### src/rtl/mult_pkg.sv
// Shared definitions for the multiplier / product-accumulator slice:
// operand and product widths, accumulator FSM states, and a width helper.
package mult_pkg;

   localparam int unsigned P_W = 7;
   localparam int unsigned A_W = 4;
   localparam int unsigned B_W = 3;

   typedef enum logic {
      ACCUM = 1'b0,
      HOLD  = 1'b1
   } state_e;

   // Smallest accumulator width that sums COUNT products of width p_w exactly.
   function automatic int unsigned acc_w_min(input int unsigned p_w, input int unsigned count);
      return p_w + $clog2(count);
   endfunction

endpackage

### src/rtl/product_accumulator_block_counter.sv
// Counts accepted products within one block; `last` marks the final slot so
// the counter wraps to zero only on the block's closing accept or a clear.
module block_counter #(
   parameter int unsigned COUNT = 4,
   parameter int unsigned CNT_W = $clog2(COUNT)
) (
   input  logic clk,
   input  logic rst_n,
   input  logic clr,
   input  logic inc,
   output logic last
);

   logic [CNT_W-1:0] cnt_d, cnt_q;

   assign last = (cnt_q == CNT_W'(COUNT - 1));

   always_comb begin
      cnt_d = cnt_q;
      if (clr) begin
         cnt_d = '0;
      end else if (inc) begin
         cnt_d = last ? '0 : cnt_q + CNT_W'(1);
      end
   end

   always_ff @(posedge clk or negedge rst_n) begin
      if (!rst_n) begin
         cnt_q <= '0;
      end else begin
         cnt_q <= cnt_d;
      end
   end

endmodule

### src/rtl/product_accumulator.sv
// Sums COUNT consecutive products into one registered result with valid/ready
// on both sides. Define ACC_SAT_EN for saturating add with a sticky ovf flag.
module product_accumulator #(
   parameter int unsigned P_W   = mult_pkg::P_W,
   parameter int unsigned COUNT = 4,
   parameter int unsigned ACC_W = 10
) (
   input  logic             clk,
   input  logic             rst_n,
   input  logic             clr,
   input  logic             in_valid,
   output logic             in_ready,
   input  logic [P_W-1:0]   p,
   output logic             out_valid,
   input  logic             out_ready,
   output logic [ACC_W-1:0] acc_out,
   output logic             ovf
);

   import mult_pkg::*;

   state_e           state_d, state_q;
   logic [ACC_W-1:0] acc_d, acc_q;
   logic [ACC_W-1:0] acc_out_d, acc_out_q;
   logic [ACC_W-1:0] sum;
   logic             accept;
   logic             last;

   assign in_ready  = (state_q == ACCUM);
   assign out_valid = (state_q == HOLD);
   assign acc_out   = acc_out_q;
   assign accept    = in_valid & in_ready & ~clr;

   block_counter #(
      .COUNT (COUNT)
   ) u_block_counter (
      .clk   (clk),
      .rst_n (rst_n),
      .clr   (clr),
      .inc   (accept),
      .last  (last)
   );

`ifdef ACC_SAT_EN
   logic [ACC_W:0] sum_full;
   logic           carry;
   logic           ovf_d, ovf_q;

   // Once saturated, every further non-zero add carries again, so acc stays all-ones.
   always_comb begin
      sum_full = {1'b0, acc_q} + {1'b0, ACC_W'(p)};
      carry    = sum_full[ACC_W];
      sum      = carry ? '1 : sum_full[ACC_W-1:0];
   end

   assign ovf = ovf_q;
`else
   assign sum = acc_q + ACC_W'(p);
   assign ovf = 1'b0;
`endif

   always_comb begin
      state_d   = state_q;
      acc_d     = acc_q;
      acc_out_d = acc_out_q;
`ifdef ACC_SAT_EN
      ovf_d     = ovf_q;
`endif
      if (clr) begin
         state_d = ACCUM;
         acc_d   = '0;
`ifdef ACC_SAT_EN
         ovf_d   = 1'b0;
`endif
      end else begin
         case (state_q)
            ACCUM: begin
               if (accept) begin
`ifdef ACC_SAT_EN
                  ovf_d = ovf_q | carry;
`endif
                  if (last) begin
                     acc_out_d = sum;
                     acc_d     = '0;
                     state_d   = HOLD;
                  end else begin
                     acc_d = sum;
                  end
               end
            end
            HOLD: begin
               if (out_ready) begin
                  state_d = ACCUM;
`ifdef ACC_SAT_EN
                  ovf_d   = 1'b0;
`endif
               end
            end
            default: state_d = ACCUM;
         endcase
      end
   end

   always_ff @(posedge clk or negedge rst_n) begin
      if (!rst_n) begin
         state_q   <= ACCUM;
         acc_q     <= '0;
         acc_out_q <= '0;
      end else begin
         state_q   <= state_d;
         acc_q     <= acc_d;
         acc_out_q <= acc_out_d;
      end
   end

`ifdef ACC_SAT_EN
   always_ff @(posedge clk or negedge rst_n) begin
      if (!rst_n) begin
         ovf_q <= 1'b0;
      end else begin
         ovf_q <= ovf_d;
      end
   end
`endif

endmodule

### config.mk
export PLATFORM = ihp-sg13g2
export DESIGN_NAME = product_accumulator
export DESIGN_NICKNAME = d
export VERILOG_FILES = /design/src/rtl/mult_pkg.sv /design/src/rtl/product_accumulator_block_counter.sv /design/src/rtl/product_accumulator.sv
export SDC_FILE = /design/constraint.sdc
export NUM_CORES = 1
export LEC_CHECK = 0
export ABC_AREA = 1
export CORE_AREA = 20 20 83 86
export DETAILED_ROUTE_END_ITERATION = 16
export DIE_AREA = 0 0 103 106
export DONT_BUFFER_PORTS = 1
export PLACE_DENSITY = 0.83
export SLEW_MARGIN = 20
export SYNTH_ARGS = -nofsm -noshare
export SYNTH_HDL_FRONTEND = slang
export SYNTH_HIERARCHICAL = 1
export SYNTH_SLANG_ARGS = --single-unit
### constraint.sdc
create_clock -name clk -period 1.6 [get_ports clk]
set_clock_uncertainty 0.1 [all_clocks]
set_input_delay 0.16 -clock clk [delete_from_list [all_inputs] [get_ports clk]]
set_output_delay 0.16 -clock clk [all_outputs]
set_load 0.02 [all_outputs]
==> flow_metrics.py, run 1 <==
metrics = {
    "clock_tree": {
        "cts.clk_slew.worst_paths_ns": 0.07,
        "cts_num_sinks": 23,
        "max-clock-path-buffers": 2,
        "cts_tree": "built",
        "clockRootBuffer": "buf_2",
        "cts_made_buffers": 5,
        "clk_latency_ns": 0.20,
        "ctsHtreeMaxLevel": 2,
        "postCtsSetupBuffers": 0,
    },
    "yosys": {
        "synth_ff_type": "dfrbpq_1",
        "synth.cells.most_frequent": "nand2_1, dfrbpq_1, inv_1",
        "avgSynthCellArea_um2": 16.52,
        "ys_warn_count": 4,
        "syn-num-nets": 143,
        "ys_types": 20,
        "yosys.area.top_type": "dfrbpq_1",
        "netlist_instances": 131,
        "synth_area_um2": 2165,
        "ys_seq_area_share_pct": 52.05,
        "synthTopCellsByArea": "dfrbpq_1, nand2_1, xor2_1",
        "ys_ff_latch": 23,
        "yosysMostFrequentCell": "nand2_1",
        "synth_top_cell_area_share_pct": 52.05,
    },
    "sta": {
        "rsz0062_at_grt": "false",
        "worstMarginPinSlew_ns": 0.3059,
        "hold_viol": 0,
        "fin_crit_sh_pct": 91.94,
        "fin_crit_ns": 1.471,
        "setup_viol": 0,
        "drv_fanout": 0,
        "fin_setup_tns_ns": 0,
        "clock.fmax_mhz": 679.8,
        "max_slew_margin_pct": 87.80,
        "slew_viol_final": 0,
    },
    "detailed_routing": {
        "initialDrtViolationCount": 28,
        "vias_per_cell": 5.822,
        "ant_nets": 0,
        "wire_per_inst_um": 25.05,
        "dr.pass1.iters": 4,
        "vias": 850,
        "drc_errors": 0,
        "wirelength_mm": 3.658,
    },
    "pwr": {
        "swShare_pct": 19.68,
        "leakagePower_nw": 102.3,
        "cellInternalPower_mw": 0.9607,
        "power_frac_comb_pct": 11.9,
        "p_sw_mw": 0.2353,
        "power_mw": 1.196,
        "p_per_area_nw_per_um2": 517.1,
        "power_frac_clock_pct": 15.1,
        "peakVddDrop_uv": 1630,
        "seqPwrFrac_pct": 73.0,
    },
    "grt": {
        "grt_use_total_pct": 4.788,
        "grt_overflow_total": 0,
        "grt_max_degree": 24,
        "grt_pass1_wl_mm": 5.544,
        "grt_pass1_vias": 836,
        "antenna_found_initial": 0,
    },
    "finish": {
        "area_growth_pct": 6.873,
        "regArea_um2": 1129,
        "final_cells": 146,
        "drive_above_1_share_pct": 15.75,
        "nFillCells": 194,
        "final_nets": 159,
        "antennaDiodeCount": 0,
        "postLayoutCoreUtil_pct": 61.30,
        "multi_input_area_um2": 927.2,
    },
    "setup_path": {
        "required_ns": 1.59,
        "worstPathArrival_ns": 1.46,
        "startpoint_type": "register",
        "startpoint": "out_valid",
        "crit_path_end_kind": "register",
        "critPathBufInv": 3,
        "crit_path_frequent_cell": "nand2_1",
        "worstPathCellList": "inv_1 -> nand2_1 -> nor2_1 -> nand2_1 -> buf_1 -> o21ai_1 -> dlygate4sd3_1",
        "max_stage_delay_ns": 0.39,
        "critPathSlowestCell": "dlygate4sd3_1",
        "timing.rr.start": "out_valid",
        "critical_path_class": "register to register",
        "r2r_slack_ns": 0.13,
        "crit_fanout": 4,
        "critPathTopFamily": "buffers and inverters",
    },
    "place": {
        "dp.cells": 132,
        "hpwl_mm": 2.676,
        "port_buffers": 0,
        "globalplace.congestion": 0.4854,
    },
    "floorplan": {
        "dieArea_um2": 10920,
        "start_util_pct": 57.36,
        "tap_cells": 0,
        "die_y_um": 106,
        "core_um2": 3774,
        "num_io_pins": 25,
        "die_w_um": 103,
        "rows": 16,
    },
    "worst_hold_path": {
        "hold_path.startpoint": "p[0]",
        "hold_class": "primary input to register",
    },
    "flow_run": {
        "drv_cap": 0,
    },
    "run_status": {
        "status": "finished, final reports clean",
    },
}
==> cells in the final DEF (no fill, tap or decap), types with 4 or more instances in the layout <==
cell type      netlist  routed
nand2_1             30      30
dfrbpq_1            23      22
nand2_2             12      12
o21ai_1             12      12
buf_1                1       6
inv_1               15      16
dlygate4sd3_1        0       4
buf_2                0       6
mux2_1               6       6
nor2_1               4       4
xor2_1              12      12
==> cells by family after synthesis <==
kind of cell,after synthesis,share of synthesized area [%]
simple gates,55,22.13
flops,23,52.05
buf+inv,17,4.778
compound gates,15,6.287
xor+xnor,14,9.388
mux,6,5.029
other cells,1,0.3353
==> worst paths after layout <==
path	end	cells past startpoint
max in group asynchronous	acc_out[3]	3
hold reg to reg	acc_q[9]	2
min in group asynchronous	acc_q[2]	2
hold / removal	acc_q[0]	3
setup reg to reg	out_valid	7
setup / recovery	out_valid	7
==> sequential cells by signal, summed over array words and instances, names as in the netlist <==
signal,count
out_valid,1
acc_out,10
u_block_counter/cnt_q,2
acc_q,10
==> per-layer routing <==
layer	global-route usage, %	wire length (um)
Metal5	0	0
Metal4	0	65
Metal2	14.02	2107
Metal3	6.320	1485
==> cell type report <==
type                       instances  area share [%]
sequential                        23           48.78
inverter                          15           3.529
timing repair buffer              11           5.098
multi-input combinational         90           40.08
tie                                1          0.3137
clock buffer                       5           1.961
clock inverter                     1          0.2353
==> worst reg2reg max path, stage by stage, from the launching register on <==
cell and delay (ns):
dfrbpq_1 0.25, inv_1 0.06, nand2_1 0.10, nor2_1 0.19, nand2_1 0.10, buf_1 0.11, o21ai_1 0.05, dlygate4sd3_1 0.39
==> power by group through the flow <==
| stage | sequential, mW | combinational [mW] | clock, mW |
|---|---|---|---|
| after floorplan | 0.880 | 0.108 | 0 |
| after global placement | 0.887 | 0.119 | 0 |
| after detailed placement | 0.889 | 0.126 | 0 |
| after CTS | 0.874 | 0.138 | 0.186 |
| after global routing | 0.876 | 0.157 | 0.203 |
| final | 0.873 | 0.142 | 0.181 |
==> what timing repair did <==
item                       CTS  global route
hold buffers                 4             0
hold endpoints to repair    26             0
gates resized for setup      0             1
setup endpoints to repair    0             2
==> through the flow <==
stage	instance area (um2)	hold WS (ns)	worst slack (ns)
final	2313	0.03478	0.1289
after global routing	2313	0.03781	0.003986
after CTS	2283	0.03376	0.1011
after detailed placement	2166	0.1429	0.1351
after global placement	2166	0.1422	0.2051
after floorplan	2165	0.1409	0.2806
Note: power is estimated with default switching activity, not from simulation.
==> inputs of run 2 (changes only) <==
--- a/config.mk
+++ b/config.mk
@@ -10,9 +10,8 @@
 export DETAILED_ROUTE_END_ITERATION = 16
 export DIE_AREA = 0 0 103 106
 export DONT_BUFFER_PORTS = 1
-export PLACE_DENSITY = 0.83
+export PLACE_DENSITY = 0.82
 export SLEW_MARGIN = 20
 export SYNTH_ARGS = -nofsm -noshare
 export SYNTH_HDL_FRONTEND = slang
-export SYNTH_HIERARCHICAL = 1
 export SYNTH_SLANG_ARGS = --single-unit
==> run 2 against run 1 <==
Sequential share of layout area increased by 1.1 points. Maximum frequency rose by 5.1%. Register-to-register slack improved by 0.07 ns. Critical endpoint is now acc_out[9]. Area after synthesis shrank 1.7%. First-iteration DRC count up 100%. Worst setup slack gained 0.072 ns. Final cell count rose by 2.1%. Total power up 29%. Routed wire length decreased by 5.1%. Critical path depth rose by 6.
==> flow_metrics.py, run 2 <==
metrics = {
    "yosys": {
        "synth_top_cell_area_share_pct": 52.94,
        "syn-num-nets": 147,
        "ys_types": 18,
        "synth.cells.most_frequent": "nand2_1, dfrbpq_1, inv_1",
        "synthTopCellsByArea": "dfrbpq_1, nand2_1, o21ai_1",
        "yosysMostFrequentCell": "nand2_1",
        "netlist_instances": 135,
        "ys_seq_area_share_pct": 52.94,
        "ys_ff_latch": 23,
        "synth_area_um2": 2128,
        "yosys.area.top_type": "dfrbpq_1",
        "avgSynthCellArea_um2": 15.77,
        "synth_ff_type": "dfrbpq_1",
        "ys_warn_count": 1,
    },
    "finish": {
        "nFillCells": 218,
        "final_nets": 162,
        "final_cell_mix": "nand2_1, dfrbpq_1, inv_1",
        "postLayoutCoreUtil_pct": 59.86,
        "area_growth_pct": 6.138,
        "antennaDiodeCount": 0,
        "drive_above_1_share_pct": 7.383,
        "final_common_cell": "nand2_1",
        "final_cells": 149,
    },
    "flow_run": {
        "drv_cap": 0,
    },
    "run_status": {
        "status": "finished, final reports clean",
    },
    "place": {
        "place_ws_ns": 0.2050,
        "port_buffers": 0,
        "globalplace.congestion": 0.5368,
        "hpwl_mm": 2.626,
        "dp.cells": 136,
    },
    "setup_path": {
        "worstPathCellList": "nand2_2 -> o21ai_1 -> nand2_2 -> nand3_1 -> nand3_1 -> nand2_1 -> nand3_1 -> nand2_2 -> nand3_1 -> nand2_1 -> nand2_1 -> nand2_1 -> nand2_1",
        "required_ns": 1.59,
        "crit_path_end_kind": "register",
        "critical_path_class": "register to register",
        "critPathSlowestCell": "dfrbpq_1",
        "max_stage_delay_ns": 0.23,
        "timing.rr.start": "acc_q[0]",
        "crit_fanout": 4,
        "crit_path_frequent_cell": "nand2_1",
        "startpoint_type": "register",
        "startpoint": "acc_q[0]",
        "worstPathArrival_ns": 1.39,
    },
    "floorplan": {
        "start_util_pct": 56.39,
        "core_um2": 3774,
        "tap_cells": 0,
        "die_y_um": 106,
        "die_w_um": 103,
        "dieArea_um2": 10920,
        "num_io_pins": 25,
        "rows": 16,
    },
    "grt": {
        "grt_pass1_wl_mm": 5.385,
        "grt_use_total_pct": 4.682,
        "grt_overflow_total": 0,
        "antenna_found_initial": 0,
        "grt_pass1_vias": 823,
        "grt_max_degree": 24,
    },
    "clock_tree": {
        "cts_made_buffers": 5,
        "max-clock-path-buffers": 2,
        "cts_num_sinks": 23,
        "clockRootBuffer": "buf_2",
        "postCtsSetupBuffers": 0,
        "cts.clk_slew.worst_paths_ns": 0.07,
        "ctsHtreeMaxLevel": 2,
        "cts_tree": "built",
        "clk_latency_ns": 0.20,
    },
    "sta": {
        "clock.fmax_mhz": 714.8,
        "slew_viol_final": 0,
        "fin_crit_sh_pct": 87.44,
        "hold_viol": 0,
        "drv_fanout": 0,
        "rsz0062_at_grt": "false",
        "max_slew_margin_pct": 90.64,
        "fin_setup_tns_ns": 0,
        "worstMarginPinSlew_ns": 0.2348,
        "setup_slack_ns": 0.2009,
        "fin_crit_ns": 1.399,
        "setup_viol": 0,
    },
    "worst_hold_path": {
        "hold_class": "primary input to register",
        "hold_path.startpoint": "clr",
    },
    "detailed_routing": {
        "dr.pass1.iters": 4,
        "wirelength_mm": 3.470,
        "drc_errors": 0,
        "vias_per_cell": 5.792,
        "ant_nets": 0,
        "vias": 863,
        "initialDrtViolationCount": 57,
        "wire_per_inst_um": 23.29,
    },
    "pwr": {
        "p_per_area_nw_per_um2": 684.0,
        "leakagePower_nw": 100.8,
        "power_mw": 1.545,
        "peakVddDrop_uv": 5847,
    },
}
run 2: cell types whose count changed in the layout (fill, tap and decap cells not counted), sizes merged, moves of 2 or more:
cell | before | now
inv | 16 | 19
nand2 | 42 | 39
nand3 | 2 | 4
nor2 | 5 | 10
nor2b | 3 | 1
xnor2 | 2 | 4
xor2 | 12 | 8
run 2: logic make-up (layout without fill, tap and decap cells):
kind of cell / after synthesis / after routing / share of synthesized area [%]
AOI/OAI and AO/OA: 17 / 17 / 7.246
xor gates and xnor gates: 12 / 12 / 8.184
buffers and inverters: 20 / 34 / 5.712
DFF: 23 / 23 / 52.94
muxes: 6 / 6 / 5.115
other: 1 / 1 / 0.3410
and+or+nand+nor: 56 / 56 / 20.46
run 2: metal layers:
| layer | vias to the layer above | track usage [%] | routed length [um] |
|---|---|---|---|
| Metal1 | 469 | - | - |
| Metal5 | - | 0 | 0 |
| Metal4 | 0 | 0 | 28 |
| Metal2 | 385 | 12.60 | 1901 |
| Metal3 | 9 | 6.978 | 1540 |
run 2: final timing paths:
check,endpoint,slack [ns],cells after the start
worst min register to register,u_block_counter.cnt_q[1],0.22,2
worst max register to register,acc_out[9],0.20,13
worst max-delay path,acc_out[9],0.20,13
worst min-delay path,u_block_counter.cnt_q[0],0.03,3
max in group asynchronous,acc_q[4],0.61,3
min in group asynchronous,acc_q[8],0.48,2
run 2: repair_timing:
action                                 4_1_cts  5_1_grt
hold buffers                                 3        0
resized for setup                            0        0
endpoints found under the hold margin       25        0
run 2: critical path, delay by kind of cell (launching register included):
kind            cells  cell delay (ns)
simple gates       12             0.82
flops               1             0.23
compound gates      1             0.16
run 2: cell type report:
cell class	count	area [um2]	area share, %
clock buffer	5	45.36	2.008
clock inverter	1	5.443	0.2410
inverter	18	99.79	4.418
multi-input combinational	91	872.7	38.63
sequential	23	1127	49.88
tie	1	7.258	0.3213
timing repair buffer	10	101.6	4.498
run 2: where the power goes:
part	internal, mW	switching, mW
sequential	0.991	0.128
clock	0.0645	0.121
combinational	0.110	0.131
run 2: stage by stage:
step | instance area [um2] | hold WS [ns]
2_1_floorplan | 2128 | 0.1410
6_report | 2259 | 0.02927
4_1_cts | 2230 | 0.02712
3_3_place_gp | 2130 | 0.1450
5_1_grt | 2259 | 0.04157
3_5_place_dp | 2130 | 0.1491
==> inputs of run 3 (changes only) <==
--- a/config.mk
+++ b/config.mk
@@ -6,11 +6,11 @@
 export NUM_CORES = 1
 export LEC_CHECK = 0
 export ABC_AREA = 1
-export CORE_AREA = 20 20 83 86
+export CORE_MARGIN = 20
+export CORE_UTILIZATION = 46
 export DETAILED_ROUTE_END_ITERATION = 16
-export DIE_AREA = 0 0 103 106
 export DONT_BUFFER_PORTS = 1
-export PLACE_DENSITY = 0.82
+export PLACE_DENSITY = 0.72
 export SLEW_MARGIN = 20
 export SYNTH_ARGS = -nofsm -noshare
 export SYNTH_HDL_FRONTEND = slang
==> run 3 against run 2 <==
Final area shrank 0.48%. Die area grew 6.9%. Count of clock-buffer cells in the layout is the same. Maximum frequency is essentially flat. Core utilization shrank 8.2 points. Worst hold slack lost 0.014 ns.
==> flow_metrics.py, run 3 (synthesis gave the netlist of run 2 again) <==
metrics = {
    "sta": {
        "drv_fanout": 0,
        "setup_viol": 0,
        "hold_viol": 0,
        "worstMarginPinSlew_ns": 0.2291,
        "rsz0062_at_grt": "false",
        "max_slew_margin_pct": 90.86,
        "fin_setup_tns_ns": 0,
        "clock.fmax_mhz": 715.3,
        "fin_crit_sh_pct": 87.38,
        "fin_crit_ns": 1.398,
        "holdWs_ns": 0.01558,
        "slew_viol_final": 0,
    },
    "detailed_routing": {
        "ant_nets": 0,
        "dr.pass1.iters": 4,
        "vias_per_cell": 5.812,
        "wire_per_inst_um": 23.15,
        "wirelength_mm": 3.449,
        "drc_errors": 0,
        "vias": 866,
        "initialDrtViolationCount": 25,
    },
    "floorplan": {
        "num_io_pins": 25,
        "die_w_um": 108.0,
        "tap_cells": 0,
        "rows": 17,
        "start_util_pct": 48.94,
        "core_um2": 4349,
        "die_y_um": 108.0,
        "dieArea_um2": 11670,
    },
    "finish": {
        "nFillCells": 253,
        "regArea_um2": 1127,
        "antennaDiodeCount": 0,
        "area_growth_pct": 5.627,
        "postLayoutCoreUtil_pct": 51.69,
        "final_cell_mix": "nand2_1, dfrbpq_1, inv_1",
        "final_nets": 162,
        "drive_above_1_share_pct": 6.711,
        "final_common_cell": "nand2_1",
        "multi_input_area_um2": 872.7,
    },
    "pwr": {
        "power_frac_comb_pct": 15.3,
        "leakagePower_nw": 138.8,
        "swShare_pct": 23.92,
        "seqPwrFrac_pct": 73.2,
        "power_frac_clock_pct": 11.5,
        "cellInternalPower_mw": 1.165,
        "p_per_area_nw_per_um2": 681.2,
        "p_sw_mw": 0.3663,
        "peakVddDrop_uv": 2771,
    },
    "grt": {
        "grt_overflow_total": 0,
        "grt_use_total_pct": 4.357,
        "grt_max_degree": 24,
        "grt_pass1_wl_mm": 5.594,
        "grt_pass1_vias": 855,
        "antenna_found_initial": 0,
    },
    "clock_tree": {
        "ctsHtreeMaxLevel": 2,
        "cts_num_sinks": 23,
        "clockRootBuffer": "buf_2",
        "cts.clk_slew.worst_paths_ns": 0.06,
        "cts-resized-gates": 0,
        "postCtsSetupBuffers": 0,
        "cts_made_buffers": 5,
        "cts_tree": "built",
        "max-clock-path-buffers": 2,
        "ctsHoldBuffers": 2,
        "clk_latency_ns": 0.20,
    },
    "setup_path": {
        "crit_path_frequent_cell": "nand2_1",
        "critPathTopFamily": "simple AND/OR/NAND/NOR gates",
        "rr_endpoint": "acc_out[9]",
        "critical_path_class": "register to register",
        "crit_fanout": 4,
        "startpoint_type": "register",
        "worstPathArrival_ns": 1.38,
        "r2r_slack_ns": 0.20,
        "rr_worst_depth": 13,
        "required_ns": 1.59,
        "timing.rr.start": "acc_q[0]",
        "max_stage_delay_ns": 0.22,
        "worstPathCellList": "nand2_2 -> o21ai_1 -> nand2_2 -> nand3_1 -> nand3_1 -> nand2_1 -> nand3_1 -> nand2_2 -> nand3_1 -> nand2_1 -> nand2_1 -> nand2_1 -> nand2_1",
        "critPathSlowestCell": "dfrbpq_1",
        "crit_path_end_kind": "register",
        "critPathBufInv": 0,
    },
    "flow_run": {
        "drv_cap": 0,
    },
    "worst_hold_path": {
        "hold_path.startpoint": "clr",
        "hold_class": "primary input to register",
        "whs_path_depth": 3,
        "hold_path_end": "u_block_counter.cnt_q[1]",
    },
    "place": {
        "port_buffers": 0,
        "hpwl_mm": 2.643,
        "globalplace.congestion": 0.5062,
    },
    "run_status": {
        "status": "finished, final reports clean",
    },
}
-- run 3: cell count changes in the layout (fill, tap and decap cells not counted) --
cell           delta
dlygate4sd3_1     -1
buf_1             +2
buf_2             -1
-- run 3: power groups by stage --
stage	combinational, mW	clock [mW]	sequential, mW
2_1_floorplan	0.188	0	1.11
3_3_place_gp	0.215	0	1.14
3_5_place_dp	0.222	0	1.14
4_1_cts	0.232	0.185	1.13
5_1_grt	0.267	0.206	1.14
6_report	0.234	0.176	1.12
-- run 3: worst max path at each step --
stage	startpoint	to	slack (ns)	cells after the start
floorplan	out_valid	acc_out[2]	0.32	7
global placement	acc_q[0]	acc_out[9]	0.23	13
detailed placement	acc_q[0]	acc_out[9]	0.22	13
CTS	acc_q[0]	acc_q[8]	0.19	11
global route	acc_q[0]	acc_out[9]	0.005	13
finish	acc_q[0]	acc_out[9]	0.20	13
-- run 3: metrics by stage --
| step | setup WS, ns | std cells | instance area [um2] | total power, mW |
|---|---|---|---|---|
| final | 0.2019 | 149 | 2248 | 1.531 |
| after global routing | 0.005382 | 149 | 2248 | 1.611 |
| after CTS | 0.1882 | 145 | 2219 | 1.548 |
| after detailed placement | 0.2166 | 137 | 2136 | 1.366 |
| after global placement | 0.2327 | 137 | 2136 | 1.354 |
| after floorplan | 0.3210 | 135 | 2128 | 1.300 |
-- run 3: routing by layer --
| metal | share of wire, % | wire length, um | vias up | GRT usage (%) |
|---|---|---|---|---|
| Metal5 | 0 | 0 | - | 0 |
| Metal2 | 55 | 1894 | 390 | 11.31 |
| Metal1 | - | - | 470 | - |
| Metal3 | 44 | 1528 | 6 | 6.717 |
| Metal4 | 0.75 | 26 | 0 | 0 |
-- run 3: cell type report --
type	instances	share of cell area [%]
Multi-Input combinational cell	91	38.82
Timing Repair Buffer	10	4.036
Clock inverter	1	0.2421
Tie cell	1	0.3228
Sequential cell	23	50.12
Inverter	18	4.439
Clock buffer	5	2.018
-- run 3: worst register-to-register path, stage delays in order (launching register included) --
cell      delay, ns
dfrbpq_1       0.22
nand2_2        0.08
o21ai_1        0.16
nand2_2        0.08
nand3_1        0.06
nand3_1        0.09
nand2_1        0.06
nand3_1        0.09
nand2_2        0.07
nand3_1        0.07
nand2_1        0.04
nand2_1        0.07
nand2_1        0.04
nand2_1        0.06
